This run uses the IHP SG13G2 PDK with a modified .lib file. The gates' delay, capacitance and power values were changed, so the results differ from those of the original IHP SG13G2. The other PDK files (.lef, .gds, wire RC) are unchanged.

$ cat src/rtl/ttt_game_controller.sv
`default_nettype none
// ============================================================================
// Module      : ttt_game_controller
// Description : Tic-tac-toe game engine. Synchronises the active-low mouse
//               click, maps press positions onto the on-screen 3x3 grid,
//               enforces turn order, detects wins/draws, keeps saturating
//               scores and holds each result before the next round.
// Ports       : clock, globalResetn (async, active-low)
//               displayState   - display top state; play only in ACTIVE_STATE
//               mouse_xpos/ypos- pointer position
//               mouse_click    - active-low button, asynchronous
//               o_status/x_status - board occupancy per player (bit = cell)
//               o_score/x_score   - saturating round counts
//               game_state     - 0 IDLE, 1 PLAYING, 2 WIN, 3 DRAW
//               x_turn         - 1 when X moves next
//               win_line       - one bit per completed line
// Revision    : 1.0 - initial release
// ============================================================================
module ttt_game_controller #(
    parameter logic [3:0] ACTIVE_STATE = 4'b0011,
    parameter int         HOLD_CYCLES  = 25_000_000,
    parameter int         SCORE_MAX    = 31
) (
    input  logic       clock,
    input  logic       globalResetn,
    input  logic [3:0] displayState,
    input  logic [7:0] mouse_xpos,
    input  logic [8:0] mouse_ypos,
    input  logic       mouse_click,
    output logic [8:0] o_status,
    output logic [8:0] x_status,
    output logic [4:0] o_score,
    output logic [4:0] x_score,
    output logic [1:0] game_state,
    output logic       x_turn,
    output logic [7:0] win_line
);

    localparam int              c_HOLD_W    = (HOLD_CYCLES > 2) ? $clog2(HOLD_CYCLES) : 1;
    localparam logic [c_HOLD_W-1:0] c_HOLD_LAST = c_HOLD_W'(HOLD_CYCLES - 1);
    localparam logic [4:0]      c_SCORE_MAX = 5'(SCORE_MAX);

    localparam logic [2:0] c_ST_IDLE   = 3'd0;
    localparam logic [2:0] c_ST_PLAY   = 3'd1;
    localparam logic [2:0] c_ST_APPLY  = 3'd2;
    localparam logic [2:0] c_ST_CHECK  = 3'd3;
    localparam logic [2:0] c_ST_RESULT = 3'd4;

    // Line masks, line 0 in the least significant slice.
    localparam logic [71:0] c_LINES = {9'h054, 9'h111, 9'h124, 9'h092,
                                       9'h049, 9'h1C0, 9'h038, 9'h007};

    // ------------------------------------------------------------------
    // Click synchroniser and falling-edge detector
    // ------------------------------------------------------------------
    logic r_sync1_q, r_sync2_q, r_hist_q;
    logic w_press;

    always_ff @(posedge clock or negedge globalResetn) begin
        if (!globalResetn) begin
            r_sync1_q <= 1'b1;
            r_sync2_q <= 1'b1;
            r_hist_q  <= 1'b1;
        end else begin
            r_sync1_q <= mouse_click;
            r_sync2_q <= r_sync1_q;
            r_hist_q  <= r_sync2_q;
        end
    end

    assign w_press = r_hist_q & ~r_sync2_q;

    // ------------------------------------------------------------------
    // Pointer to cell decode; gaps between bands are grid lines
    // ------------------------------------------------------------------
    logic [1:0] w_row, w_col;
    logic       w_row_ok, w_col_ok;
    logic [3:0] w_cell;

    always_comb begin
        w_row    = 2'd0;
        w_row_ok = 1'b1;
        if (mouse_xpos <= 8'd77)                              w_row = 2'd0;
        else if (mouse_xpos >= 8'd81 && mouse_xpos <= 8'd157) w_row = 2'd1;
        else if (mouse_xpos >= 8'd161 && mouse_xpos <= 8'd239) w_row = 2'd2;
        else                                                  w_row_ok = 1'b0;

        w_col    = 2'd0;
        w_col_ok = 1'b1;
        if (mouse_ypos >= 9'd41 && mouse_ypos <= 9'd118)       w_col = 2'd0;
        else if (mouse_ypos >= 9'd122 && mouse_ypos <= 9'd198) w_col = 2'd1;
        else if (mouse_ypos >= 9'd202 && mouse_ypos <= 9'd279) w_col = 2'd2;
        else                                                   w_col_ok = 1'b0;
    end

    assign w_cell = 4'(w_row) * 4'd3 + 4'(w_col);

    // ------------------------------------------------------------------
    // Registers
    // ------------------------------------------------------------------
    logic [2:0]          state_q, state_d;
    logic [8:0]          r_o_q, r_o_d, r_x_q, r_x_d;
    logic [4:0]          r_os_q, r_os_d, r_xs_q, r_xs_d;
    logic [1:0]          r_gs_q, r_gs_d;
    logic                r_xt_q, r_xt_d;
    logic                r_start_x_q, r_start_x_d;
    logic [7:0]          r_win_q, r_win_d;
    logic [3:0]          r_cell_q, r_cell_d;
    logic [c_HOLD_W-1:0] r_hold_q, r_hold_d;

    logic       w_force_idle;
    logic       w_active;
    logic       w_occupied;
    logic       w_hold_done;
    logic [8:0] w_mover;
    logic [7:0] w_win;

    assign w_active     = (displayState == ACTIVE_STATE);
    assign w_force_idle = (state_q != c_ST_IDLE) && !w_active;
    assign w_occupied   = |((r_o_q | r_x_q) & (9'b1 << r_cell_q));
    assign w_hold_done  = (r_hold_q == c_HOLD_LAST);
    assign w_mover      = r_xt_q ? r_x_q : r_o_q;

    for (genvar gi = 0; gi < 8; gi++) begin : g_lines
        assign w_win[gi] = ((w_mover & c_LINES[gi*9 +: 9]) == c_LINES[gi*9 +: 9]);
    end

    // State register
    always_ff @(posedge clock or negedge globalResetn) begin
        if (!globalResetn) state_q <= c_ST_IDLE;
        else               state_q <= state_d;
    end

    // Next-state logic
    always_comb begin
        state_d = state_q;
        if (w_force_idle) begin
            state_d = c_ST_IDLE;
        end else begin
            case (state_q)
                c_ST_IDLE:   if (w_active) state_d = c_ST_PLAY;
                c_ST_PLAY:   if (w_press && w_row_ok && w_col_ok) state_d = c_ST_APPLY;
                c_ST_APPLY:  state_d = w_occupied ? c_ST_PLAY : c_ST_CHECK;
                c_ST_CHECK:  state_d = ((|w_win) || ((r_o_q | r_x_q) == 9'h1FF))
                                       ? c_ST_RESULT : c_ST_PLAY;
                c_ST_RESULT: if (w_press && w_hold_done) state_d = c_ST_PLAY;
                default:     state_d = c_ST_IDLE;
            endcase
        end
    end

    // Output / datapath next values
    always_comb begin
        r_o_d       = r_o_q;
        r_x_d       = r_x_q;
        r_os_d      = r_os_q;
        r_xs_d      = r_xs_q;
        r_gs_d      = r_gs_q;
        r_xt_d      = r_xt_q;
        r_start_x_d = r_start_x_q;
        r_win_d     = r_win_q;
        r_cell_d    = r_cell_q;
        r_hold_d    = '0;
        if (w_force_idle) begin
            // Leaving the game screen abandons the round but keeps scores.
            r_o_d       = '0;
            r_x_d       = '0;
            r_win_d     = '0;
            r_gs_d      = 2'd0;
            r_start_x_d = 1'b1;
            r_xt_d      = 1'b1;
        end else begin
            case (state_q)
                c_ST_IDLE: begin
                    if (w_active) r_gs_d = 2'd1;
                end
                c_ST_PLAY: begin
                    if (w_press) r_cell_d = w_cell;
                end
                c_ST_APPLY: begin
                    if (!w_occupied) begin
                        if (r_xt_q) r_x_d = r_x_q | (9'b1 << r_cell_q);
                        else        r_o_d = r_o_q | (9'b1 << r_cell_q);
                    end
                end
                c_ST_CHECK: begin
                    if (|w_win) begin
                        // Simultaneous lines still score a single round.
                        if (r_xt_q) r_xs_d = (r_xs_q == c_SCORE_MAX) ? r_xs_q : r_xs_q + 5'd1;
                        else        r_os_d = (r_os_q == c_SCORE_MAX) ? r_os_q : r_os_q + 5'd1;
                        r_win_d = w_win;
                        r_gs_d  = 2'd2;
                    end else if ((r_o_q | r_x_q) == 9'h1FF) begin
                        r_gs_d = 2'd3;
                    end else begin
                        r_xt_d = ~r_xt_q;
                    end
                end
                c_ST_RESULT: begin
                    r_hold_d = w_hold_done ? r_hold_q : r_hold_q + c_HOLD_W'(1);
                    if (w_press && w_hold_done) begin
                        r_o_d       = '0;
                        r_x_d       = '0;
                        r_win_d     = '0;
                        r_start_x_d = ~r_start_x_q;
                        r_xt_d      = ~r_start_x_q;
                        r_gs_d      = 2'd1;
                        r_hold_d    = '0;
                    end
                end
                default: ;
            endcase
        end
    end

    always_ff @(posedge clock or negedge globalResetn) begin
        if (!globalResetn) begin
            r_o_q       <= '0;
            r_x_q       <= '0;
            r_os_q      <= '0;
            r_xs_q      <= '0;
            r_gs_q      <= 2'd0;
            r_xt_q      <= 1'b1;
            r_start_x_q <= 1'b1;
            r_win_q     <= '0;
            r_cell_q    <= '0;
            r_hold_q    <= '0;
        end else begin
            r_o_q       <= r_o_d;
            r_x_q       <= r_x_d;
            r_os_q      <= r_os_d;
            r_xs_q      <= r_xs_d;
            r_gs_q      <= r_gs_d;
            r_xt_q      <= r_xt_d;
            r_start_x_q <= r_start_x_d;
            r_win_q     <= r_win_d;
            r_cell_q    <= r_cell_d;
            r_hold_q    <= r_hold_d;
        end
    end

    assign o_status   = r_o_q;
    assign x_status   = r_x_q;
    assign o_score    = r_os_q;
    assign x_score    = r_xs_q;
    assign game_state = r_gs_q;
    assign x_turn     = r_xt_q;
    assign win_line   = r_win_q;

endmodule
`default_nettype wire

$ cat config.mk
export PLATFORM = ihp-sg13g2
export DESIGN_NAME = ttt_game_controller
export DESIGN_NICKNAME = d
export VERILOG_FILES = /design/src/rtl/ttt_game_controller.sv
export SDC_FILE = /design/constraint.sdc
export NUM_CORES = 1
export LEC_CHECK = 0
export BUFFER_PORTS_ARGS = -buffer_cell sg13g2_buf_2
export CORE_AREA = 35 35 202 205
export CTS_BUF_LIST = sg13g2_buf_4 sg13g2_buf_8
export CTS_CLUSTER_SIZE = 4
export DETAILED_ROUTE_END_ITERATION = 7
export DIE_AREA = 0 0 237 240
export LIB_FILES = /design/modified/sg13g2_stdcell_typ_1p20V_25C.lib
export PLACE_DENSITY = 0.5
export SKIP_LAST_GASP = 1
export SLEW_MARGIN = 20
export SYNTH_ARGS = -nofsm -noshare
export SYNTH_HDL_FRONTEND = slang
export SYNTH_SLANG_ARGS = --single-unit
$ cat constraint.sdc
create_clock -name clock -period 1.8 [get_ports clock]
set_clock_uncertainty 0.05 [all_clocks]
set_input_delay 0.27 -clock clock [delete_from_list [all_inputs] [get_ports clock]]
set_output_delay 0.27 -clock clock [all_outputs]
set_load 0.005 [all_outputs]
$ cat ihp-sg13g2_excerpts/config.mk
# Some lines of ihp-sg13g2/config.mk
# A value set with ?= is a default, which the design's own settings replace.
export DONT_USE_CELLS += \
sg13g2_lgcp_1 \
sg13g2_sighold \
sg13g2_slgcp_1 \
sg13g2_dfrbp_2
export MIN_ROUTING_LAYER    ?= Metal2
export MAX_ROUTING_LAYER    ?= Metal5
$ cat ihp-sg13g2_excerpts/tech.lef
# Some lines of ihp-sg13g2/lef/sg13g2_tech.lef
LAYER Metal2
  TYPE ROUTING ;
  DIRECTION VERTICAL ;
  PITCH 0.48 ;
  WIDTH 0.20 ;
END Metal2
LAYER Metal3
  TYPE ROUTING ;
  DIRECTION HORIZONTAL ;
  PITCH 0.42 ;
  WIDTH 0.20 ;
END Metal3
LAYER Metal4
  TYPE ROUTING ;
  DIRECTION VERTICAL ;
  PITCH 0.48 ;
  WIDTH 0.20 ;
END Metal4
LAYER Metal5
  TYPE ROUTING ;
  DIRECTION HORIZONTAL ;
  PITCH 0.42 ;
  WIDTH 0.20 ;
END Metal5
# Some lines of ihp-sg13g2/lef/sg13g2_stdcell.lef
SITE CoreSite
  CLASS CORE ;
  SIZE 0.48 BY 3.78 ;
END CoreSite
$ cat ihp-sg13g2_excerpts/setRC.tcl
# Some lines of ihp-sg13g2/setRC.tcl
# kohm/um and pF/um, for estimates until the routed wires are extracted.
set_layer_rc -layer Metal2 -resistance 2.53519E-03 -capacitance 1.69121E-04
set_layer_rc -layer Metal3 -resistance 1.54329E-03 -capacitance 1.82832E-04
set_layer_rc -layer Metal4 -resistance 6.31424E-04 -capacitance 1.66454E-04
set_layer_rc -layer Metal5 -resistance 6.84051E-04 -capacitance 8.57431E-05
set_wire_rc -signal -resistance 2.07259E-03 -capacitance 1.73072E-04
set_wire_rc -clock -resistance 2.48603E-03 -capacitance 1.44812E-04
$ cat ihp-sg13g2_excerpts/modified/cells.lib
/* Modified .lib (not the original IHP SG13G2 values) */
/* Excerpt of the modified library that the flow read. Cells: for some kinds of gate, the type with
   the most total area after synthesis of the first run. Some cells of the worst setup path after
   synthesis of the first run are included. Some of that path's arcs have their delay table, with
   only the index points near the path's slews and loads. Of an arc's conditions, only those that
   set its delay on the path are kept. The other tables are samples, cut to their first index
   points. Everything else is left out. */
/* /design/modified/sg13g2_stdcell_typ_1p20V_25C.lib (modified) */
library (sg13g2_stdcell_typ_1p20V_25C) {
  delay_model : table_lookup;
  capacitive_load_unit (1,pf);
  leakage_power_unit : "1pW";
  time_unit : "1ns";
  voltage_unit : "1V";
  nom_voltage : 1.2;
  power_lut_template (POWER_7x7ds1) {
    variable_1 : input_transition_time;
    variable_2 : total_output_net_capacitance;
  }
  lu_table_template (TIMING_DELAY_7x7ds1) {
    variable_1 : input_net_transition;
    variable_2 : total_output_net_capacitance;
  }
  power_lut_template (passive_POWER_7x1ds1) {
    variable_1 : input_transition_time;
  }
  cell (sg13g2_a21o_1) {
    area : 12.7008;
    cell_leakage_power : 191.538;
    pin (X) {
      direction : "output";
      function : "((A1*A2)+B1)";
      max_capacitance : 0.3;
      timing () {
        related_pin : "A1";
        timing_sense : positive_unate;
        timing_type : combinational;
        cell_rise (TIMING_DELAY_7x7ds1) {
          index_1 ("0.0186, 0.0966");
          index_2 ("0.001, 0.0234, 0.039");
          values ( \
            "0.0831918, 0.156004, 0.201337", \
            "0.120142, 0.193083, 0.238395" \
          );
        }
      }
    }
    pin (A1) {
      direction : "input";
      capacitance : 0.0026904;
      rise_capacitance : 0.00268288;
      fall_capacitance : 0.00269794;
    }
    pin (A2) {
      direction : "input";
      capacitance : 0.00277927;
      rise_capacitance : 0.00282288;
      fall_capacitance : 0.00273565;
    }
    pin (B1) {
      direction : "input";
      capacitance : 0.00260531;
      rise_capacitance : 0.002669;
      fall_capacitance : 0.00254164;
    }
  }
  cell (sg13g2_and2_1) {
    area : 9.072;
    cell_leakage_power : 184.397;
    pin (X) {
      direction : "output";
      function : "(A*B)";
      max_capacitance : 0.3;
      timing () {
        related_pin : "A";
        timing_sense : positive_unate;
        timing_type : combinational;
        cell_rise (TIMING_DELAY_7x7ds1) {
          index_1 ("0.0186, 0.0966");
          index_2 ("0.001, 0.0234, 0.039");
          values ( \
            "0.0656345, 0.133731, 0.176997", \
            "0.0975023, 0.166563, 0.209753" \
          );
        }
      }
    }
    pin (A) {
      direction : "input";
      capacitance : 0.00203405;
      rise_capacitance : 0.0020355;
      fall_capacitance : 0.00203259;
    }
    pin (B) {
      direction : "input";
      capacitance : 0.0020289;
      rise_capacitance : 0.0020716;
      fall_capacitance : 0.00198619;
    }
  }
  cell (sg13g2_buf_1) {
    area : 7.2576;
    cell_leakage_power : 153.341;
    pin (X) {
      direction : "output";
      function : "A";
      max_capacitance : 0.3;
    }
    pin (A) {
      direction : "input";
      capacitance : 0.00174281;
      rise_capacitance : 0.0017654;
      fall_capacitance : 0.00172022;
    }
  }
  cell (sg13g2_buf_4) {
    area : 14.5152;
    pin (X) {
      direction : "output";
      function : "A";
      max_capacitance : 1.2;
      timing () {
        related_pin : "A";
        timing_sense : positive_unate;
        timing_type : combinational;
        cell_fall (TIMING_DELAY_7x7ds1) {
          index_1 ("0.0966, 0.174, 0.3294");
          index_2 ("0.001, 0.0936, 0.156");
          values ( \
            "0.160751, 0.265739, 0.323006", \
            "0.200485, 0.308832, 0.366048", \
            "0.257027, 0.373172, 0.430586" \
          );
        }
      }
    }
    pin (A) {
      direction : "input";
      capacitance : 0.00285066;
      rise_capacitance : 0.00297158;
      fall_capacitance : 0.00272973;
    }
  }
  cell (sg13g2_dfrbpq_1) {
    area : 48.9888;
    cell_leakage_power : 719.828;
    pin (Q) {
      direction : "output";
      function : "IQ";
      max_capacitance : 0.3;
      timing () {
        related_pin : "CLK";
        timing_sense : non_unate;
        timing_type : rising_edge;
        cell_fall (TIMING_DELAY_7x7ds1) {
          index_1 ("0.0186, 0.0966");
          index_2 ("0.001, 0.0234");
          values ( \
            "0.158914, 0.215392", \
            "0.197651, 0.254259" \
          );
        }
      }
    }
    pin (CLK) {
      direction : "input";
      capacitance : 0.00207726;
      rise_capacitance : 0.00222701;
      fall_capacitance : 0.00190255;
      internal_power () {
        rise_power (passive_POWER_7x1ds1) {
          index_1 ("0.0186, 0.0966");
          values ( \
            "0.0184482, 0.017803" \
          );
        }
      }
    }
    pin (D) {
      direction : "input";
      capacitance : 0.00106471;
      rise_capacitance : 0.00105715;
      fall_capacitance : 0.00107229;
    }
    pin (RESET_B) {
      direction : "input";
      capacitance : 0.00381499;
      rise_capacitance : 0.00382244;
      fall_capacitance : 0.00380879;
    }
    ff (IQ,IQN) {
      clear : "RESET_B'";
      clocked_on : "CLK";
      next_state : "D";
    }
  }
  cell (sg13g2_inv_1) {
    area : 5.4432;
    cell_leakage_power : 85.0543;
    pin (Y) {
      direction : "output";
      function : "!(A)";
      max_capacitance : 0.3;
      timing () {
        related_pin : "A";
        timing_sense : negative_unate;
        timing_type : combinational;
        cell_rise (TIMING_DELAY_7x7ds1) {
          index_1 ("0.0186, 0.0966");
          index_2 ("0.001, 0.0234");
          values ( \
            "0.0180969, 0.0747093", \
            "0.0350534, 0.112094" \
          );
        }
      }
    }
    pin (A) {
      direction : "input";
      capacitance : 0.00229396;
      rise_capacitance : 0.00233536;
      fall_capacitance : 0.00225257;
    }
  }
  cell (sg13g2_mux2_1) {
    area : 18.144;
    cell_leakage_power : 283.29;
    pin (X) {
      direction : "output";
      function : "(!S*A0)+(S*A1)";
      max_capacitance : 0.3;
      timing () {
        related_pin : "S";
        timing_sense : negative_unate;
        timing_type : combinational;
        when : "(A0 * !A1)";
        cell_rise (TIMING_DELAY_7x7ds1) {
          index_1 ("0.0186, 0.0966");
          index_2 ("0.001, 0.0234");
          values ( \
            "0.171032, 0.27351", \
            "0.220317, 0.322949" \
          );
        }
      }
    }
    pin (A0) {
      direction : "input";
      capacitance : 0.00208541;
      rise_capacitance : 0.00211726;
      fall_capacitance : 0.00205356;
    }
    pin (A1) {
      direction : "input";
      capacitance : 0.00216346;
      rise_capacitance : 0.00219518;
      fall_capacitance : 0.00213174;
    }
    pin (S) {
      direction : "input";
      capacitance : 0.00378773;
      rise_capacitance : 0.00382244;
      fall_capacitance : 0.00375302;
    }
  }
  cell (sg13g2_nand2_1) {
    area : 7.2576;
    cell_leakage_power : 121.868;
    pin (Y) {
      direction : "output";
      function : "!(A*B)";
      max_capacitance : 0.3;
    }
    pin (A) {
      direction : "input";
      capacitance : 0.00216445;
      rise_capacitance : 0.00219573;
      fall_capacitance : 0.00213317;
    }
    pin (B) {
      direction : "input";
      capacitance : 0.00223359;
      rise_capacitance : 0.00232202;
      fall_capacitance : 0.00214515;
    }
  }
  cell (sg13g2_nand4_1) {
    area : 10.8864;
    pin (Y) {
      direction : "output";
      function : "!(A*B*C*D)";
      max_capacitance : 0.3;
      timing () {
        related_pin : "D";
        timing_sense : negative_unate;
        timing_type : combinational;
        cell_fall (TIMING_DELAY_7x7ds1) {
          index_1 ("0.0186, 0.0966");
          index_2 ("0.001, 0.0234, 0.039");
          values ( \
            "0.124434, 0.391335, 0.575158", \
            "0.163191, 0.434978, 0.619343" \
          );
        }
      }
    }
    pin (A) {
      direction : "input";
      capacitance : 0.00215327;
      rise_capacitance : 0.00217685;
      fall_capacitance : 0.00212969;
    }
    pin (B) {
      direction : "input";
      capacitance : 0.00225775;
      rise_capacitance : 0.00233023;
      fall_capacitance : 0.00218527;
    }
    pin (C) {
      direction : "input";
      capacitance : 0.0022718;
      rise_capacitance : 0.00235381;
      fall_capacitance : 0.00218979;
    }
    pin (D) {
      direction : "input";
      capacitance : 0.00224951;
      rise_capacitance : 0.00234095;
      fall_capacitance : 0.00215806;
    }
  }
  cell (sg13g2_nor2_1) {
    area : 7.2576;
    cell_leakage_power : 85.4112;
    pin (Y) {
      direction : "output";
      function : "!(A+B)";
      max_capacitance : 0.3;
      internal_power () {
        related_pin : "B";
        rise_power (POWER_7x7ds1) {
          index_1 ("0.0186, 0.0966, 0.174");
          index_2 ("0.001, 0.0234, 0.039");
          values ( \
            "0.00229732, 0.00272701, 0.00272959", \
            "0.00221153, 0.00246651, 0.00250304", \
            "0.00237001, 0.00244376, 0.00246334" \
          );
        }
      }
    }
    pin (A) {
      direction : "input";
      capacitance : 0.00279743;
      rise_capacitance : 0.00277121;
      fall_capacitance : 0.00282365;
    }
    pin (B) {
      direction : "input";
      capacitance : 0.00268554;
      rise_capacitance : 0.00275335;
      fall_capacitance : 0.00261771;
    }
  }
  cell (sg13g2_nor4_2) {
    area : 21.7728;
    pin (Y) {
      direction : "output";
      function : "!(A+B+C+D)";
      max_capacitance : 0.6;
      timing () {
        related_pin : "B";
        timing_sense : negative_unate;
        timing_type : combinational;
        cell_rise (TIMING_DELAY_7x7ds1) {
          index_1 ("0.0966, 0.174, 0.3294");
          index_2 ("0.001, 0.0468");
          values ( \
            "0.198976, 0.615941", \
            "0.223909, 0.648004", \
            "0.258263, 0.708805" \
          );
        }
      }
    }
    pin (A) {
      direction : "input";
      capacitance : 0.00529817;
      rise_capacitance : 0.00523696;
      fall_capacitance : 0.00535937;
    }
    pin (B) {
      direction : "input";
      capacitance : 0.00525979;
      rise_capacitance : 0.00524383;
      fall_capacitance : 0.00527574;
    }
    pin (C) {
      direction : "input";
      capacitance : 0.0052183;
      rise_capacitance : 0.00524414;
      fall_capacitance : 0.00519245;
    }
    pin (D) {
      direction : "input";
      capacitance : 0.00509125;
      rise_capacitance : 0.00526119;
      fall_capacitance : 0.00492132;
    }
  }
  cell (sg13g2_o21ai_1) {
    area : 9.072;
    cell_leakage_power : 198.825;
    pin (Y) {
      direction : "output";
      function : "!((A1+A2)*B1)";
      max_capacitance : 0.3;
      timing () {
        related_pin : "A1";
        timing_sense : negative_unate;
        timing_type : combinational;
        cell_rise (TIMING_DELAY_7x7ds1) {
          index_1 ("0.0186, 0.0966");
          index_2 ("0.001, 0.0234");
          values ( \
            "0.0661731, 0.221391", \
            "0.0943948, 0.253472" \
          );
        }
      }
      internal_power () {
        related_pin : "B1";
        rise_power (POWER_7x7ds1) {
          index_1 ("0.0186, 0.0966");
          index_2 ("0.001, 0.0234, 0.039");
          values ( \
            "0.00245112, 0.00319442, 0.00318338", \
            "0.00222914, 0.00285281, 0.00290921" \
          );
        }
      }
    }
    pin (A1) {
      direction : "input";
      capacitance : 0.00343898;
      rise_capacitance : 0.00353346;
      fall_capacitance : 0.0033445;
    }
    pin (A2) {
      direction : "input";
      capacitance : 0.00340741;
      rise_capacitance : 0.00359809;
      fall_capacitance : 0.00321673;
    }
    pin (B1) {
      direction : "input";
      capacitance : 0.00327382;
      rise_capacitance : 0.00336561;
      fall_capacitance : 0.00318203;
    }
  }
  cell (sg13g2_or2_1) {
    area : 9.072;
    cell_leakage_power : 150.512;
    pin (X) {
      direction : "output";
      function : "(A+B)";
      max_capacitance : 0.3;
      timing () {
        related_pin : "A";
        timing_sense : positive_unate;
        timing_type : combinational;
        cell_rise (TIMING_DELAY_7x7ds1) {
          index_1 ("0.0186, 0.0966");
          index_2 ("0.001, 0.0234, 0.039");
          values ( \
            "0.0614397, 0.133352, 0.180694", \
            "0.101948, 0.174431, 0.22183" \
          );
        }
      }
    }
    pin (A) {
      direction : "input";
      capacitance : 0.0025675;
      rise_capacitance : 0.00255767;
      fall_capacitance : 0.00257732;
    }
    pin (B) {
      direction : "input";
      capacitance : 0.002389;
      rise_capacitance : 0.00244292;
      fall_capacitance : 0.00233508;
    }
  }
  cell (sg13g2_xnor2_1) {
    area : 14.5152;
    cell_leakage_power : 216.191;
    pin (Y) {
      direction : "output";
      function : "!(A^B)";
      max_capacitance : 0.3;
      timing () {
        related_pin : "A";
        timing_sense : non_unate;
        timing_type : combinational;
        cell_rise (TIMING_DELAY_7x7ds1) {
          index_1 ("0.0186, 0.0966, 0.174");
          index_2 ("0.001, 0.0234");
          values ( \
            "0.0815942, 0.279622", \
            "0.122907, 0.327875", \
            "0.148571, 0.369551" \
          );
        }
      }
    }
    pin (A) {
      direction : "input";
      capacitance : 0.00545314;
      rise_capacitance : 0.00548533;
      fall_capacitance : 0.00542094;
    }
    pin (B) {
      direction : "input";
      capacitance : 0.00493566;
      rise_capacitance : 0.00495632;
      fall_capacitance : 0.004915;
    }
  }
}
The following results are with the modified .lib, not the original.
; ---- Word level (Yosys, flattened, before mapping)
; Index checks and enable logic that the tools add are counted.
[word_totals]
register_bits = 75
latch_bits = 0
ramBits = 0
rom_bits = 0
input_bits = 24
output_inout_bits = 39
word_cells = 150
n_memories = 0
[classes]
addsub = 4
mul = 1
n_div = 0
n_lt_le_gt_ge = 11
n_eq_ne = 28
n_shift = 1
mux = 50
bitwise_logic = 11
reduce_logical = 30
[op_table]
columns = operator, n
row1 = 25-bit 2-to-1 mux, 4
row2 = 9-bit 2-to-1 mux, 8
row3 = 9-bit case mux with 2 select lines, 2
row4 = "3-bit == test, second input constant", 9
row5 = "3-bit inequality test, second input constant", 9
row6 = 9-bit OR, 3
row7 = "25-bit by 1-bit adder with 25-bit output, second input constant", 1
row8 = "25-bit == test, second input constant", 1
row9 = 2-bit 2-to-1 mux, 12
row10 = 8-bit 2-to-1 mux, 3
row11 = "8-bit less-or-equal comparator, second input constant", 2
row12 = 8-bit case mux with 2 select lines, 1
row13 = 4-bit AND reduction, 4
row14 = 3-bit 2-to-1 mux, 5
row15 = 3-bit case mux with 5 select lines, 1
row16 = 1-bit 2-to-1 mux, 12
row17 = "5-bit by 1-bit adder with 5-bit output, second input constant", 2
row18 = "5-bit == test, second input constant", 2
row19 = 5-bit AND reduction, 2
row20 = 9-bit bitwise AND, 1
row21 = "9-bit == test, second input constant", 1
row22 = "9-bit by 6-bit greater-or-equal comparator with 1-bit output, second input constant", 1
row23 = "9-bit by 7-bit greater-or-equal comparator with 1-bit output, second input constant", 1
row24 = "9-bit by 8-bit greater-or-equal comparator with 1-bit output, second input constant", 1
row25 = 28 further kinds, 48

; ---- Depth between registers and ports, before layout
; Gate-level depths: netlist of the first run.
[depth]
ltp_word = 10
ltp_mapped = 11
mapped_depth_nobuf = 7

; ---- Worst setup path after synthesis of the first run
; OpenSTA, ideal clock, no wires.
[synth_path]
path_type = register -> register
startpoint = register r_hold_q[17]
endpoint = register r_win_q[0] (netlist: win_line[0])
setup_time_ns = 0.125
arrival_ns = 1.766
required_time_ns = 1.625
path_slack_ns = -0.141
stages_incl_launch_ff = 10
n_path_buf = 2
synth_period_minus_slack_ns = 1.941
path_cell_list = dfrbpq_1 nor2_2 nand4_1 nor4_2 nand3_1 buf_4 o21ai_1 nand2_2 buf_8 mux2_1
[synth_between]
elab_chain_cells = 4
[synth_rtl]
columns = item, line
row1 = "start, declared", 109  ; logic [c_HOLD_W-1:0] r_hold_q, r_hold_d;
row2 = "start signal, assigned", 238  ; r_hold_q <= r_hold_d;
row3 = 25-bit == test, 121  ; assign w_hold_done = (r_hold_q == c_HOLD_LAST);
row4 = 1-bit logical AND, 201  ; if (w_press && w_hold_done) begin
row5 = 3-bit inequality test (no source line), n/a
row6 = 3-bit AND reduction (no source line), n/a
row7 = "end signal, assigned", 236  ; r_win_q <= r_win_d;
row8 = "end, declared", 107  ; logic [7:0] r_win_q, r_win_d;
; No other way between the ends.
; A chain may end at the register's enable or synchronous reset.

; ---- Worst setup path in the final report of the first run
[layout_path]
startpoint = register r_hold_q[17]
endpoint = register r_hold_q[1]
[layout_between]
elab_chain_cells = 5
elab_cells_between_ends = 6
cone_classes = eq/ne: 2 / mux: 3 / reduce/logical: 1
[layout_rtl]
columns = item, line
row1 = 25-bit == test *, 121
row2 = 1-bit logical AND, 201
row3 = 25-bit 2-to-1 mux, 201
row4 = 25-bit 2-to-1 mux, 173  ; case (state_q)
row5 = 25-bit 2-to-1 mux, 164  ; if (w_force_idle) begin
; Mark *: on every way between the ends. The rest lies on a longest branch, timed or not.

; ---- Use of the excerpt's cells after synthesis of the first run
[synth_cells_by_type]
columns = cell_type, n, area_um2
row1 = dfrbpq_1, 75, 3674.2
row2 = o21ai_1, 45, 408.2
row3 = nor2_1, 53, 384.7
row4 = nand2_1, 51, 370.1
row5 = mux2_1, 20, 362.9
row6 = a21o_1, 15, 190.5
row7 = nand4_1, 17, 185.1
row8 = buf_1, 25, 181.4
row9 = xnor2_1, 11, 159.7
row10 = inv_1, 23, 125.2
row11 = and2_1, 10, 90.7
row12 = nor4_2, 3, 65.3
row13 = or2_1, 7, 63.5
row14 = buf_4, 1, 14.5
row15 = types not in the excerpt (19), 133, 1415.1
row16 = total, 489, 7691.1

; ---- Cell delays on the worst setup path before layout of the first run
; OpenSTA, ideal clock, no wires.
[synth_launch]
path_type = register -> register
launch_clock_arrival_ns = 0.0000
[synth_arcs]
columns = cell_type, pins, edges, in_slew_ns, fanout, load_cap_pF, arc_delay_ns, t_out_ns
row1 = dfrbpq_1, CLK to Q, rise to fall, 0.0000, 4, 0.0150, 0.1850, 0.1850
row2 = nor2_2, A to Y, fall to rise, 0.0563, 1, 0.0023, 0.0829, 0.2678
row3 = nand4_1, D to Y, rise to fall, 0.0485, 1, 0.0053, 0.1906, 0.4584
row4 = nor4_2, B to Y, fall to rise, 0.1494, 5, 0.0110, 0.3084, 0.7668
row5 = nand3_1, C to Y, rise to fall, 0.2413, 1, 0.0027, 0.1835, 0.9504
row6 = buf_4, A to X, fall to fall, 0.1008, 4, 0.0110, 0.1742, 1.1246
row7 = o21ai_1, A1 to Y, fall to rise, 0.0426, 5, 0.0139, 0.1647, 1.2893
row8 = nand2_2, A to Y, rise to fall, 0.1784, 1, 0.0065, 0.1177, 1.4070
row9 = buf_8, A to X, fall to fall, 0.0871, 8, 0.0292, 0.1703, 1.5773
row10 = mux2_1, S to X, fall to rise, 0.0462, 1, 0.0011, 0.1887, 1.7660
[synth_path_end]
arrival_ns = 1.7660
required_time_ns = 1.6248
path_slack_ns = -0.1411

The following results are with the modified .lib, not the original.
==> metrics.txt, run 1 <==
status finished, violations left; violations in the final reports max-fanout violations, negative setup slack; kind of start point of the critical path flip-flop; final antenna-violating net count 0; commonest cells after routing, fill and taps aside 138 x buf_1, 79 x buf_2, 73 x dfrbpq_1; Final Worst Setup Slack -0.2062 ns; Setup TNS -4.976 ns; worst vdd rail ir drop 6.722 mV; netlist area before placement 7691 sq um; TAP cells 0; number of nets in the layout 730; Syn. warnings 1; Hold Violations, Final 0; highest attainable clock frequency 0.4984 GHz; number of distinct library cells after synthesis 33; Post-Synthesis Cells 489; remaining max-slew budget at the tightest pin 87.09%; # placed instances 650; synth top area cells dfrbpq_1 48%, o21ai_1 5.3%, nor2_1 5.0%; data required time at the worst endpoint 1.99 ns; RSZ-0062 raised after global routing yes; die extent in y 240 um; insertion delay to the later sink of the worst-skew pair 0.37 ns; Highest Signal Layer Metal5; Compound-Gate Fraction of Synth Area 11.09%; max-fanout violation count 1; setup-violating endpoint count in the final report 47; global routing usage summed across all routing layers 4.194%; Worst Setup Path Type flip-flop to flip-flop; number of levels in the clock H-tree 4; placed wire-length estimate after detailed placement 14100 um; placement-stage cell area 8985 sq um; register clock-pin slew on the reported worst setup and hold paths 0.05 ns; DR WL Metal4 139 um; max-slew violations 0; most common library cell in the layout ignoring fill and taps buf_1; fraction of post-synthesis cell area in the top cell type by area 47.77%; Core Footprint 27700 sq um; area fraction in and, or, nand and nor cells after synthesis 27.08%; FILL cells 1837; clock root buffer buf_8; pin count of the biggest net entering global routing 17; static leakage 2018 nW; standard-cell rows 44; initial core utilization 27.76%; Hold/Removal Path Class flip-flop to flip-flop; worst hold slack 0.1477 ns; number of input and output port buffers inserted 62; clock sink total 75; main flop type after synthesis dfrbpq_1; worst path bufs/invs 3; Max Buffers Root-to-Sink 2; final critical path time including I/O delays and setup 2.006 ns; total power divided by cell area 531.3 nW/um^2; Syn-to-layout area delta 31.80%; data arrival time of the worst path 2.20 ns; top-level I/O count 63; Maximum Capacitance Violations 0; sequential element share of the synthesized area 47.77%; post-synthesis mux area share 4.718%; drt via density 5.605; die footprint 56880 sq um; router iterations before antenna repair 4; cell at the slowest stage of the critical path nor4_2; average footprint of a synthesized cell 15.73 sq um; Die X-Extent 237 um; final instance count without filler cells 719; slew of the pin with the lowest slew margin 0.3236 ns; final worst-path cycle share 111.5%; average routed wire per standard cell 25.00 um; Worst Path Max Fanout 7; drt initial violations 180; wire length of the first global-routing pass 27470 um; sum of Metal3 wire segment lengths after detailed routing 8093 um; top cell type by total area after synthesis dfrbpq_1; clock buffer count from CTS 17; crit end category flip-flop; maximum cell stage delay along the critical path 0.29 ns; family with the most delay on the worst path simple AND/OR/NAND/NOR gates; number of antenna violations at the first check in global routing 0; parity-gate share of the synthesized area counting xor and xnor cells 4.152%; Detailed Route WL 17980 um; number of nets produced by synthesis 513; # diodes 0; fraction of layout instances using a drive strength above 1 22.81%; FF+latch count, synth 75; Design Power 0.005386 W; final design instance area without fill 10140 sq um; vias after detailed routing 4030; crit path cell chain nor2_2 -> nand4_1 -> nor4_2 -> buf_2 -> nand3_1 -> buf_8 -> buf_1 -> nand2_2 -> xor2_1 -> nor2_1; DRC violations left 0; aggregate global routing overflow 0; weighted congestion reported at the end of routability-driven placement 0.5270; wire length on Metal2 9734 um; vias in the first global route 4194; CTS tree done; dominant combinational cell family by area after synthesis simple AND/OR/NAND/NOR gates
metal layers:
layer | track usage, % | vias to the layer above
Metal1 | - | 2187
Metal3 | 7.014 | 34
Metal5 | 0 | -
Metal2 | 10.02 | 1807
Metal4 | 0 | 2
final cells by class:
type | instances | area [sq um] | area share [%]
Multi-Input combinational cell | 358 | 3819 | 37.68
Sequential cell | 75 | 3678 | 36.28
Timing Repair Buffer | 231 | 2032 | 20.05
Clock buffer | 17 | 401.0 | 3.956
Inverter | 23 | 125.2 | 1.235
Clock inverter | 15 | 81.65 | 0.8054
cells in the mapped netlist, types with 5 or more instances:
library cell	number
a21o_1	15
a21oi_1	20
and2_1	10
and3_1	6
buf_1	25
buf_2	6
dfrbpq_1	75
inv_1	23
mux2_1	20
nand2_1	51
nand2b_1	14
nand3_1	22
nand3b_1	6
nand4_1	17
nor2_1	53
nor2b_1	5
nor3_1	14
nor4_1	7
o21ai_1	45
or2_1	7
xnor2_1	11
xor2_1	11
state kept, by name, indices dropped and copies added, names as in the netlist, 2 cells and up:
name        count
game_state      2
o_score         5
o_status        9
r_cell_q        4
r_hold_q       25
state_q         3
win_line        8
x_score         5
x_status        9
power breakdown:
group / internal [W] / total, W / switching (W)
combinational: 0.000149 / 0.000264 / 0.000114
clock: 0.000929 / 0.00133 / 0.000402
sequential: 0.00377 / 0.00379 / 0.0000147
worst register-to-register path, stage by stage, from the launching register on:
cell and delay [ns]:
dfrbpq_1 0.19, nor2_2 0.09, nand4_1 0.24, nor4_2 0.29
buf_2 0.24, nand3_1 0.17, buf_8 0.20, buf_1 0.12
nand2_2 0.06, xor2_1 0.16, nor2_1 0.07
path summary, 6_finish.rpt:
kind | from | to | slack (ns) | depth (start not counted)
worst min register to register | r_sync1_q$_DFF_PN1_ | r_sync2_q$_DFF_PN1_ | 0.15 | 0
worst max-delay path | r_hold_q[17]$_DFFE_PN0P_ | r_hold_q[1]$_DFFE_PN0P_ | -0.21 | 10
worst max register to register | r_hold_q[17]$_DFFE_PN0P_ | r_hold_q[1]$_DFFE_PN0P_ | -0.21 | 10
worst min-delay path | r_sync1_q$_DFF_PN1_ | r_sync2_q$_DFF_PN1_ | 0.15 | 0
min in group asynchronous | globalResetn | r_hold_q[18]$_DFFE_PN0P_ | 0.18 | 1
max in group asynchronous | globalResetn | x_status[3]$_DFFE_PN0P_ | 0.80 | 3
stage by stage:
stage               setup slack (ns)  utilization (%)
finish                       -0.2062            36.59
CTS                          -0.2764            35.62
floorplan                    -0.1234                -
detailed placement           -0.3679            32.43
global route                 -0.3916            36.59
global placement             -0.3157            32.43
cell families (layout without fill, tap and decap cells):
group | after synthesis | in the layout
XOR/XNOR | 22 | 22
AND/OR/NAND/NOR | 230 | 230
buffers and inverters | 56 | 286
flip-flops | 75 | 75
multiplexers | 20 | 20
AO/OA/AOI/OAI | 86 | 86
repair_timing:
action,CTS,global route
pin swaps,22,33
setup buffers,30,17
gates resized for setup,35,39
hold buffers,1,0
hold endpoints to repair,1,0
endpoints found under the setup margin,58,65
Power figures use the tool's default switching activity.
==> run 2: changes to the inputs <==
--- a/config.mk
+++ b/config.mk
@@ -6,11 +6,11 @@
 export NUM_CORES = 1
 export LEC_CHECK = 0
 export BUFFER_PORTS_ARGS = -buffer_cell sg13g2_buf_2
-export CORE_AREA = 35 35 202 205
+export CORE_AREA = 20 20 187 190
 export CTS_BUF_LIST = sg13g2_buf_4 sg13g2_buf_8
 export CTS_CLUSTER_SIZE = 4
 export DETAILED_ROUTE_END_ITERATION = 7
-export DIE_AREA = 0 0 237 240
+export DIE_AREA = 0 0 207 210
 export LIB_FILES = /design/modified/sg13g2_stdcell_typ_1p20V_25C.lib
 export PLACE_DENSITY = 0.5
 export SKIP_LAST_GASP = 1
The following results are with the modified .lib, not the original.
==> metrics.txt, run 2 (synthesis results as in run 1) <==
drt via density 5.601 (about the same); Storage cell area 3680 sq um (about the same); DRC violations left 0 (unchanged); sw power 0.0005273 W (-0.72%); family with the most delay on the worst path simple AND/OR/NAND/NOR gates; Syn-to-layout area delta 30.31%; highest attainable clock frequency 0.4962 GHz (-0.45%); violations in the final reports max-fanout violations, negative setup slack; most flop-heavy register r_hold_q; final design instance area without fill 10020 sq um (-1.1%); die footprint 43470 sq um (-24%); worst path bufs/invs 2 (-1); CTS tree done; cell at the slowest stage of the critical path nor4_2; worst vdd rail ir drop 7.617 mV (+13%); global routing usage summed across all routing layers 5.148% (+0.95 points); remaining max-slew budget at the tightest pin 87.44% (+0.34 points); commonest cells after routing, fill and taps aside 126 x buf_1, 78 x buf_2, 72 x dfrbpq_1; worst hold slack 0.1521 ns (+0.004406 ns); drt initial violations 200 (+11%); total power divided by cell area 537.1 nW/um^2 (+1.1%); Design Power 0.005383 W (about the same); pin count of the biggest net entering global routing 17 (unchanged); clock sink total 75 (unchanged); router iterations before antenna repair 4 (unchanged); Worst Setup Path Type flip-flop to flip-flop; Final Worst Setup Slack -0.2153 ns (-0.009085 ns); most common library cell in the layout ignoring fill and taps buf_1; # diodes 0 (unchanged); clock buffer count from CTS 17 (unchanged); Logic pwr share 4.9% (about the same); kind of start point of the critical path flip-flop; data arrival time of the worst path 2.20 ns (about the same); Core Footprint 27700 sq um (unchanged); final antenna-violating net count 0 (unchanged); final critical path time including I/O delays and setup 2.015 ns (+0.009085 ns); vias after detailed routing 3949 (-2.0%); weighted congestion reported at the end of routability-driven placement 0.5328 (+1.1%); wire length of the first global-routing pass 26140 um (-4.8%); slew of the pin with the lowest slew margin 0.3150 ns (-0.008542 ns); setup-violating endpoint count in the final report 54 (+15%); crit path cell chain nand4_1 -> or2_1 -> nor4_2 -> buf_2 -> nand4_1 -> a21o_2 -> buf_8 -> nand2_2 -> o21ai_1; Hold/Removal Path Class flip-flop to flip-flop; vias in the first global route 4150 (-1.0%); number of levels in the clock H-tree 4 (unchanged); average routed wire per standard cell 23.33 um (-6.7%); clock root buffer buf_8; area of the multi-input gates 3814 sq um (-0.14%); final worst-path cycle share 112.0% (+0.50 points); register clock-pin slew on the reported worst setup and hold paths 0.05 ns (about the same); max FFs per register 25 (unchanged); Worst Path Max Fanout 6 (-1); Detailed Route WL 16450 um (-8.5%); crit end category flip-flop; number of antenna violations at the first check in global routing 0 (unchanged); static leakage 2035 nW (+0.84%); TAP cells 0 (unchanged); fraction of layout instances using a drive strength above 1 22.98% (+0.17 points); max-slew violations 0 (unchanged); cell occurring most often along the worst timing path nand4_1; FILL cells 1826 (-0.60%); data required time at the worst endpoint 1.99 ns (about the same); clock network fraction of total power 24.7% (about the same); top-level I/O count 63 (unchanged); number of nets in the layout 716 (-1.9%); Max Buffers Root-to-Sink 2 (unchanged); Die X-Extent 207 um (-13%); placed wire-length estimate after detailed placement 12840 um (-8.9%); maximum cell stage delay along the critical path 0.30 ns (about the same); insertion delay to the later sink of the worst-skew pair 0.36 ns (about the same); design internal power 0.004854 W (about the same); max-fanout violation count 1 (unchanged); Hold Violations, Final 0 (unchanged); placement-stage cell area 8960 sq um (-0.28%); die extent in y 210 um (-13%); standard-cell rows 44 (unchanged); status finished, violations left; number of input and output port buffers inserted 62 (unchanged); aggregate global routing overflow 0 (unchanged); Maximum Capacitance Violations 0 (unchanged); Reg power frac 70.5% (about the same); initial core utilization 27.76% (unchanged); switching fraction of total power 9.796% (-0.066 points); RSZ-0062 raised after global routing yes
run 2: power groups by stage:
stage	sequential (W)	combinational (W)	clock, W
floorplan	0.00384	0.000146	0
global placement	0.00385	0.000225	0
detailed placement	0.00385	0.000230	0
CTS	0.00379	0.000251	0.00136
global route	0.00379	0.000286	0.00142
finish	0.00379	0.000263	0.00133
run 2: path summary, 6_finish.rpt:
kind,slack [ns],depth (start not counted),end,startpoint
min in group asynchronous,0.19,1,r_hold_q[22]$_DFFE_PN0P_,globalResetn
setup / recovery,-0.22,9,x_status[6]$_DFFE_PN0P_,r_hold_q[22]$_DFFE_PN0P_
hold / removal,0.15,0,r_sync2_q$_DFF_PN1_,r_sync1_q$_DFF_PN1_
setup reg to reg,-0.22,9,x_status[6]$_DFFE_PN0P_,r_hold_q[22]$_DFFE_PN0P_
max in group asynchronous,0.88,3,x_status[6]$_DFFE_PN0P_,globalResetn
hold reg to reg,0.15,0,r_sync2_q$_DFF_PN1_,r_sync1_q$_DFF_PN1_
run 2: worst register-to-register path: cells and delay by family, from the launching register on:
kind                   cells  stage delay, ns
AND/OR/NAND/NOR            5            0.92
buffers and inverters      2            0.42
AO/OA/AOI/OAI              2            0.32
flip-flops                 1            0.19
run 2: repair_timing:
action / in CTS / in global routing
setup buffers: 16 / 11
pin swaps: 22 / 30
setup endpoints to repair: 58 / 65
gates resized for setup: 30 / 37
hold buffers: 1 / 0
endpoints found under the hold margin: 1 / 0
run 2: layout make-up:
class | instances | area share (%)
inverters | 23 | 1.249
multi-input cells | 358 | 38.05
repair buffers | 217 | 19.17
flip-flops and latches | 75 | 36.71
clock inverters | 15 | 0.8146
clock buffers | 17 | 4.001
run 2: per-layer routing:
metal	routed length (um)	track usage [%]
Metal4	201	0
Metal3	7564	8.541
Metal2	8671	12.41
Metal5	7	0
run 2: per-stage QoR:
stage | setup WS (ns) | utilization [%] | cells | TNS (ns)
after floorplan | -0.1234 | - | 489 | -0.8675
after global placement | -0.3328 | 32.34 | 646 | -15.53
after detailed placement | -0.4103 | 32.34 | 646 | -19.96
after CTS | -0.1423 | 35.14 | 694 | -3.953
after global routing | -0.4097 | 36.18 | 705 | -19.35
final | -0.2153 | 36.18 | 705 | -7.967
==> run 3: changes to the inputs <==
--- a/config.mk
+++ b/config.mk
@@ -12,7 +12,7 @@
 export DETAILED_ROUTE_END_ITERATION = 7
 export DIE_AREA = 0 0 207 210
 export LIB_FILES = /design/modified/sg13g2_stdcell_typ_1p20V_25C.lib
-export PLACE_DENSITY = 0.5
+export PLACE_DENSITY = 0.48
 export SKIP_LAST_GASP = 1
 export SLEW_MARGIN = 20
 export SYNTH_ARGS = -nofsm -noshare
==> constraint.sdc (replaced) <==
create_clock -name clock -period 2.61 [get_ports clock]
set_clock_uncertainty 0.05 [all_clocks]
set_input_delay 0.3915 -clock clock [delete_from_list [all_inputs] [get_ports clock]]
set_output_delay 0.3915 -clock clock [all_outputs]
set_load 0.005 [all_outputs]
The following results are with the modified .lib, not the original.
==> metrics.txt, run 3 (synthesis results as in run 1) <==
number of input and output port buffers inserted 62 (unchanged); max-fanout violation count 1 (unchanged); # diodes 0 (unchanged); crit end category flip-flop; worst flop-to-flop path startpoint x_turn$_DFFE_PN1P_; final worst-path cycle share 86.40% (-26 points); Setup TNS 0 ns (+7.967 ns); aggregate global routing overflow 0 (unchanged); Worst Path Max Fanout 7 (+1); drt via density 6.290 (+12%); Die X-Extent 207 um (unchanged); Syn-to-layout area delta 12.43%; top-level I/O count 63 (unchanged); Worst R2R Setup Slack 0.36 ns (+0.57 ns); highest attainable clock frequency 0.4435 GHz (-11%); final instance count without filler cells 573 (-19%); Worst Reg-to-Reg Cells 8 (-1); Maximum Capacitance Violations 0 (unchanged); wire length on Metal2 7685 um (-11%); initial core utilization 27.76% (unchanged); Hold/Removal Path Class input port to flip-flop; worst vdd rail ir drop 4.973 mV (-35%); hold path start mouse_click; worst hold path depth 2 (+2); drt initial violations 162 (-19%); Max Buffers Root-to-Sink 2 (unchanged); clock root buffer buf_8; violations in the final reports max-fanout violations; Post-CTS Setup Bufs 0 (-16); number of antenna violations at the first check in global routing 0 (unchanged); standard-cell rows 44 (unchanged); slew of the pin with the lowest slew margin 0.4111 ns (+0.09607 ns); DRC violations left 0 (unchanged); data arrival time of the worst path 2.45 ns (+0.25 ns); max-slew violations 0 (unchanged); die footprint 43470 sq um (unchanged); fraction of layout instances using a drive strength above 1 15.36% (-7.6 points); CTS tree done; capture endpoint of the worst hold path r_sync1_q$_DFF_PN1_; RR Endpoint o_score[3]$_DFFE_PN0P_; vias in the first global route 3742 (-9.8%); max FFs per register 25 (unchanged); # placed instances 551 (-15%); number of levels in the clock H-tree 4 (unchanged); Worst Setup Path Type flip-flop to flip-flop; clock buffer count from CTS 17 (unchanged); die extent in y 210 um (unchanged); placed wire-length estimate after detailed placement 12030 um (-6.4%); insertion delay to the later sink of the worst-skew pair 0.36 ns (about the same); weighted congestion reported at the end of routability-driven placement 0.5353 (+0.47%); vias after detailed routing 3604 (-8.7%); Detailed Route WL 15150 um (-7.9%); DR WL Metal4 153 um (-24%); router iterations before antenna repair 4 (unchanged); FILL cells 1864 (+2.1%); Critical Path Source x_turn$_DFFE_PN1P_; Core Footprint 27700 sq um (unchanged); Storage cell area 3674 sq um (-0.15%); pin count of the biggest net entering global routing 17 (unchanged); sum of Metal3 wire segment lengths after detailed routing 7315 um (-3.3%); post-cts sizing count 0 (-100%); final critical path time including I/O delays and setup 2.255 ns (+0.2396 ns); total power divided by cell area 420.8 nW/um^2 (-22%); wire length of the first global-routing pass 23900 um (-8.6%); number of nets in the layout 594 (-17%); final antenna-violating net count 0 (unchanged); register clock-pin slew on the reported worst setup and hold paths 0.05 ns (about the same); Hold Violations, Final 0 (unchanged); most common library cell in the layout ignoring fill and taps dfrbpq_1; data required time at the worst endpoint 2.80 ns (+0.81 ns); static leakage 2187 nW (+7.4%); clock sink total 75 (unchanged); commonest cells after routing, fill and taps aside 75 x dfrbpq_1, 62 x buf_2, 53 x nor2_1; global routing usage summed across all routing layers 4.779% (-0.37 points); area of the multi-input gates 3618 sq um (-5.1%); RSZ-0062 raised after global routing no; Post-CTS Hold Buffers 0 (-1); remaining max-slew budget at the tightest pin 83.60% (-3.8 points); kind of start point of the critical path flip-flop; most flop-heavy register r_hold_q; average routed wire per standard cell 26.45 um (+13%); setup-violating endpoint count in the final report 0 (-100%); TAP cells 0 (unchanged); status finished, violations left
==> run 3: cell types whose count changed in the layout (fill, tap and decap cells not counted), sizes merged <==
cell	before	now
buf	233	112
inv	38	28
dlygate4sd3	1	0
==> run 3: final cells by class <==
cell class,count,share of cell area [%]
clock inverters,5,0.3147
inverters,23,1.448
flip-flops and latches,75,42.49
repair buffers,95,9.274
clock buffers,17,4.637
multi-input cells,358,41.84
==> run 3: critical path, cell delays in order, from the launching register on <==
cell and delay, ns:
dfrbpq_1 0.25, buf_1 0.31, nand4_1 0.22, o21ai_1 0.11
nor4_1 0.15, nand2_2 0.15, nand2_2 0.20, nor3_1 0.36
mux2_1 0.33
==> run 3: routing by layer <==
metal   share of wire, %  global-route usage (%)
Metal2                51                   11.06
Metal3                48                   8.293
Metal4               1.0                       0
Metal5                 0                       0
==> run 3: where the power goes <==
part           switching, W  total (W)  internal, W
combinational     0.0000703   0.000142    0.0000712
sequential        0.0000101    0.00261      0.00260
clock              0.000256   0.000884     0.000626
==> run 3: through the flow <==
stage / total power, W / hold slack (ns) / util, % / setup slack [ns] / cell area [sq um]
3_5_place_dp: 0.002794 / 0.1429 / 29.67 / 0.1644 / 8219
5_1_grt: 0.003715 / 0.08025 / 31.22 / 0.1988 / 8647
4_1_cts: 0.003656 / 0.09358 / 31.22 / 0.3918 / 8647
3_3_place_gp: 0.002791 / 0.1422 / 29.67 / 0.2773 / 8219
6_report: 0.003639 / 0.1130 / 31.22 / 0.3551 / 8647
2_1_floorplan: 0.002735 / 0.1380 / - / 0.6130 / 7691
==> run 3: worst max-delay path by stage <==
stage                                    endpoint  slack, ns  cells after the start
final                      o_score[3]$_DFFE_PN0P_       0.36                      8
after global routing      x_status[2]$_DFFE_PN0P_       0.20                      9
after CTS                 win_line[2]$_DFFE_PN0P_       0.39                      7
after detailed placement   o_score[3]$_DFFE_PN0P_       0.16                      7
after global placement    o_status[6]$_DFFE_PN0P_       0.28                      9
after floorplan           o_status[5]$_DFFE_PN0P_       0.61                     10
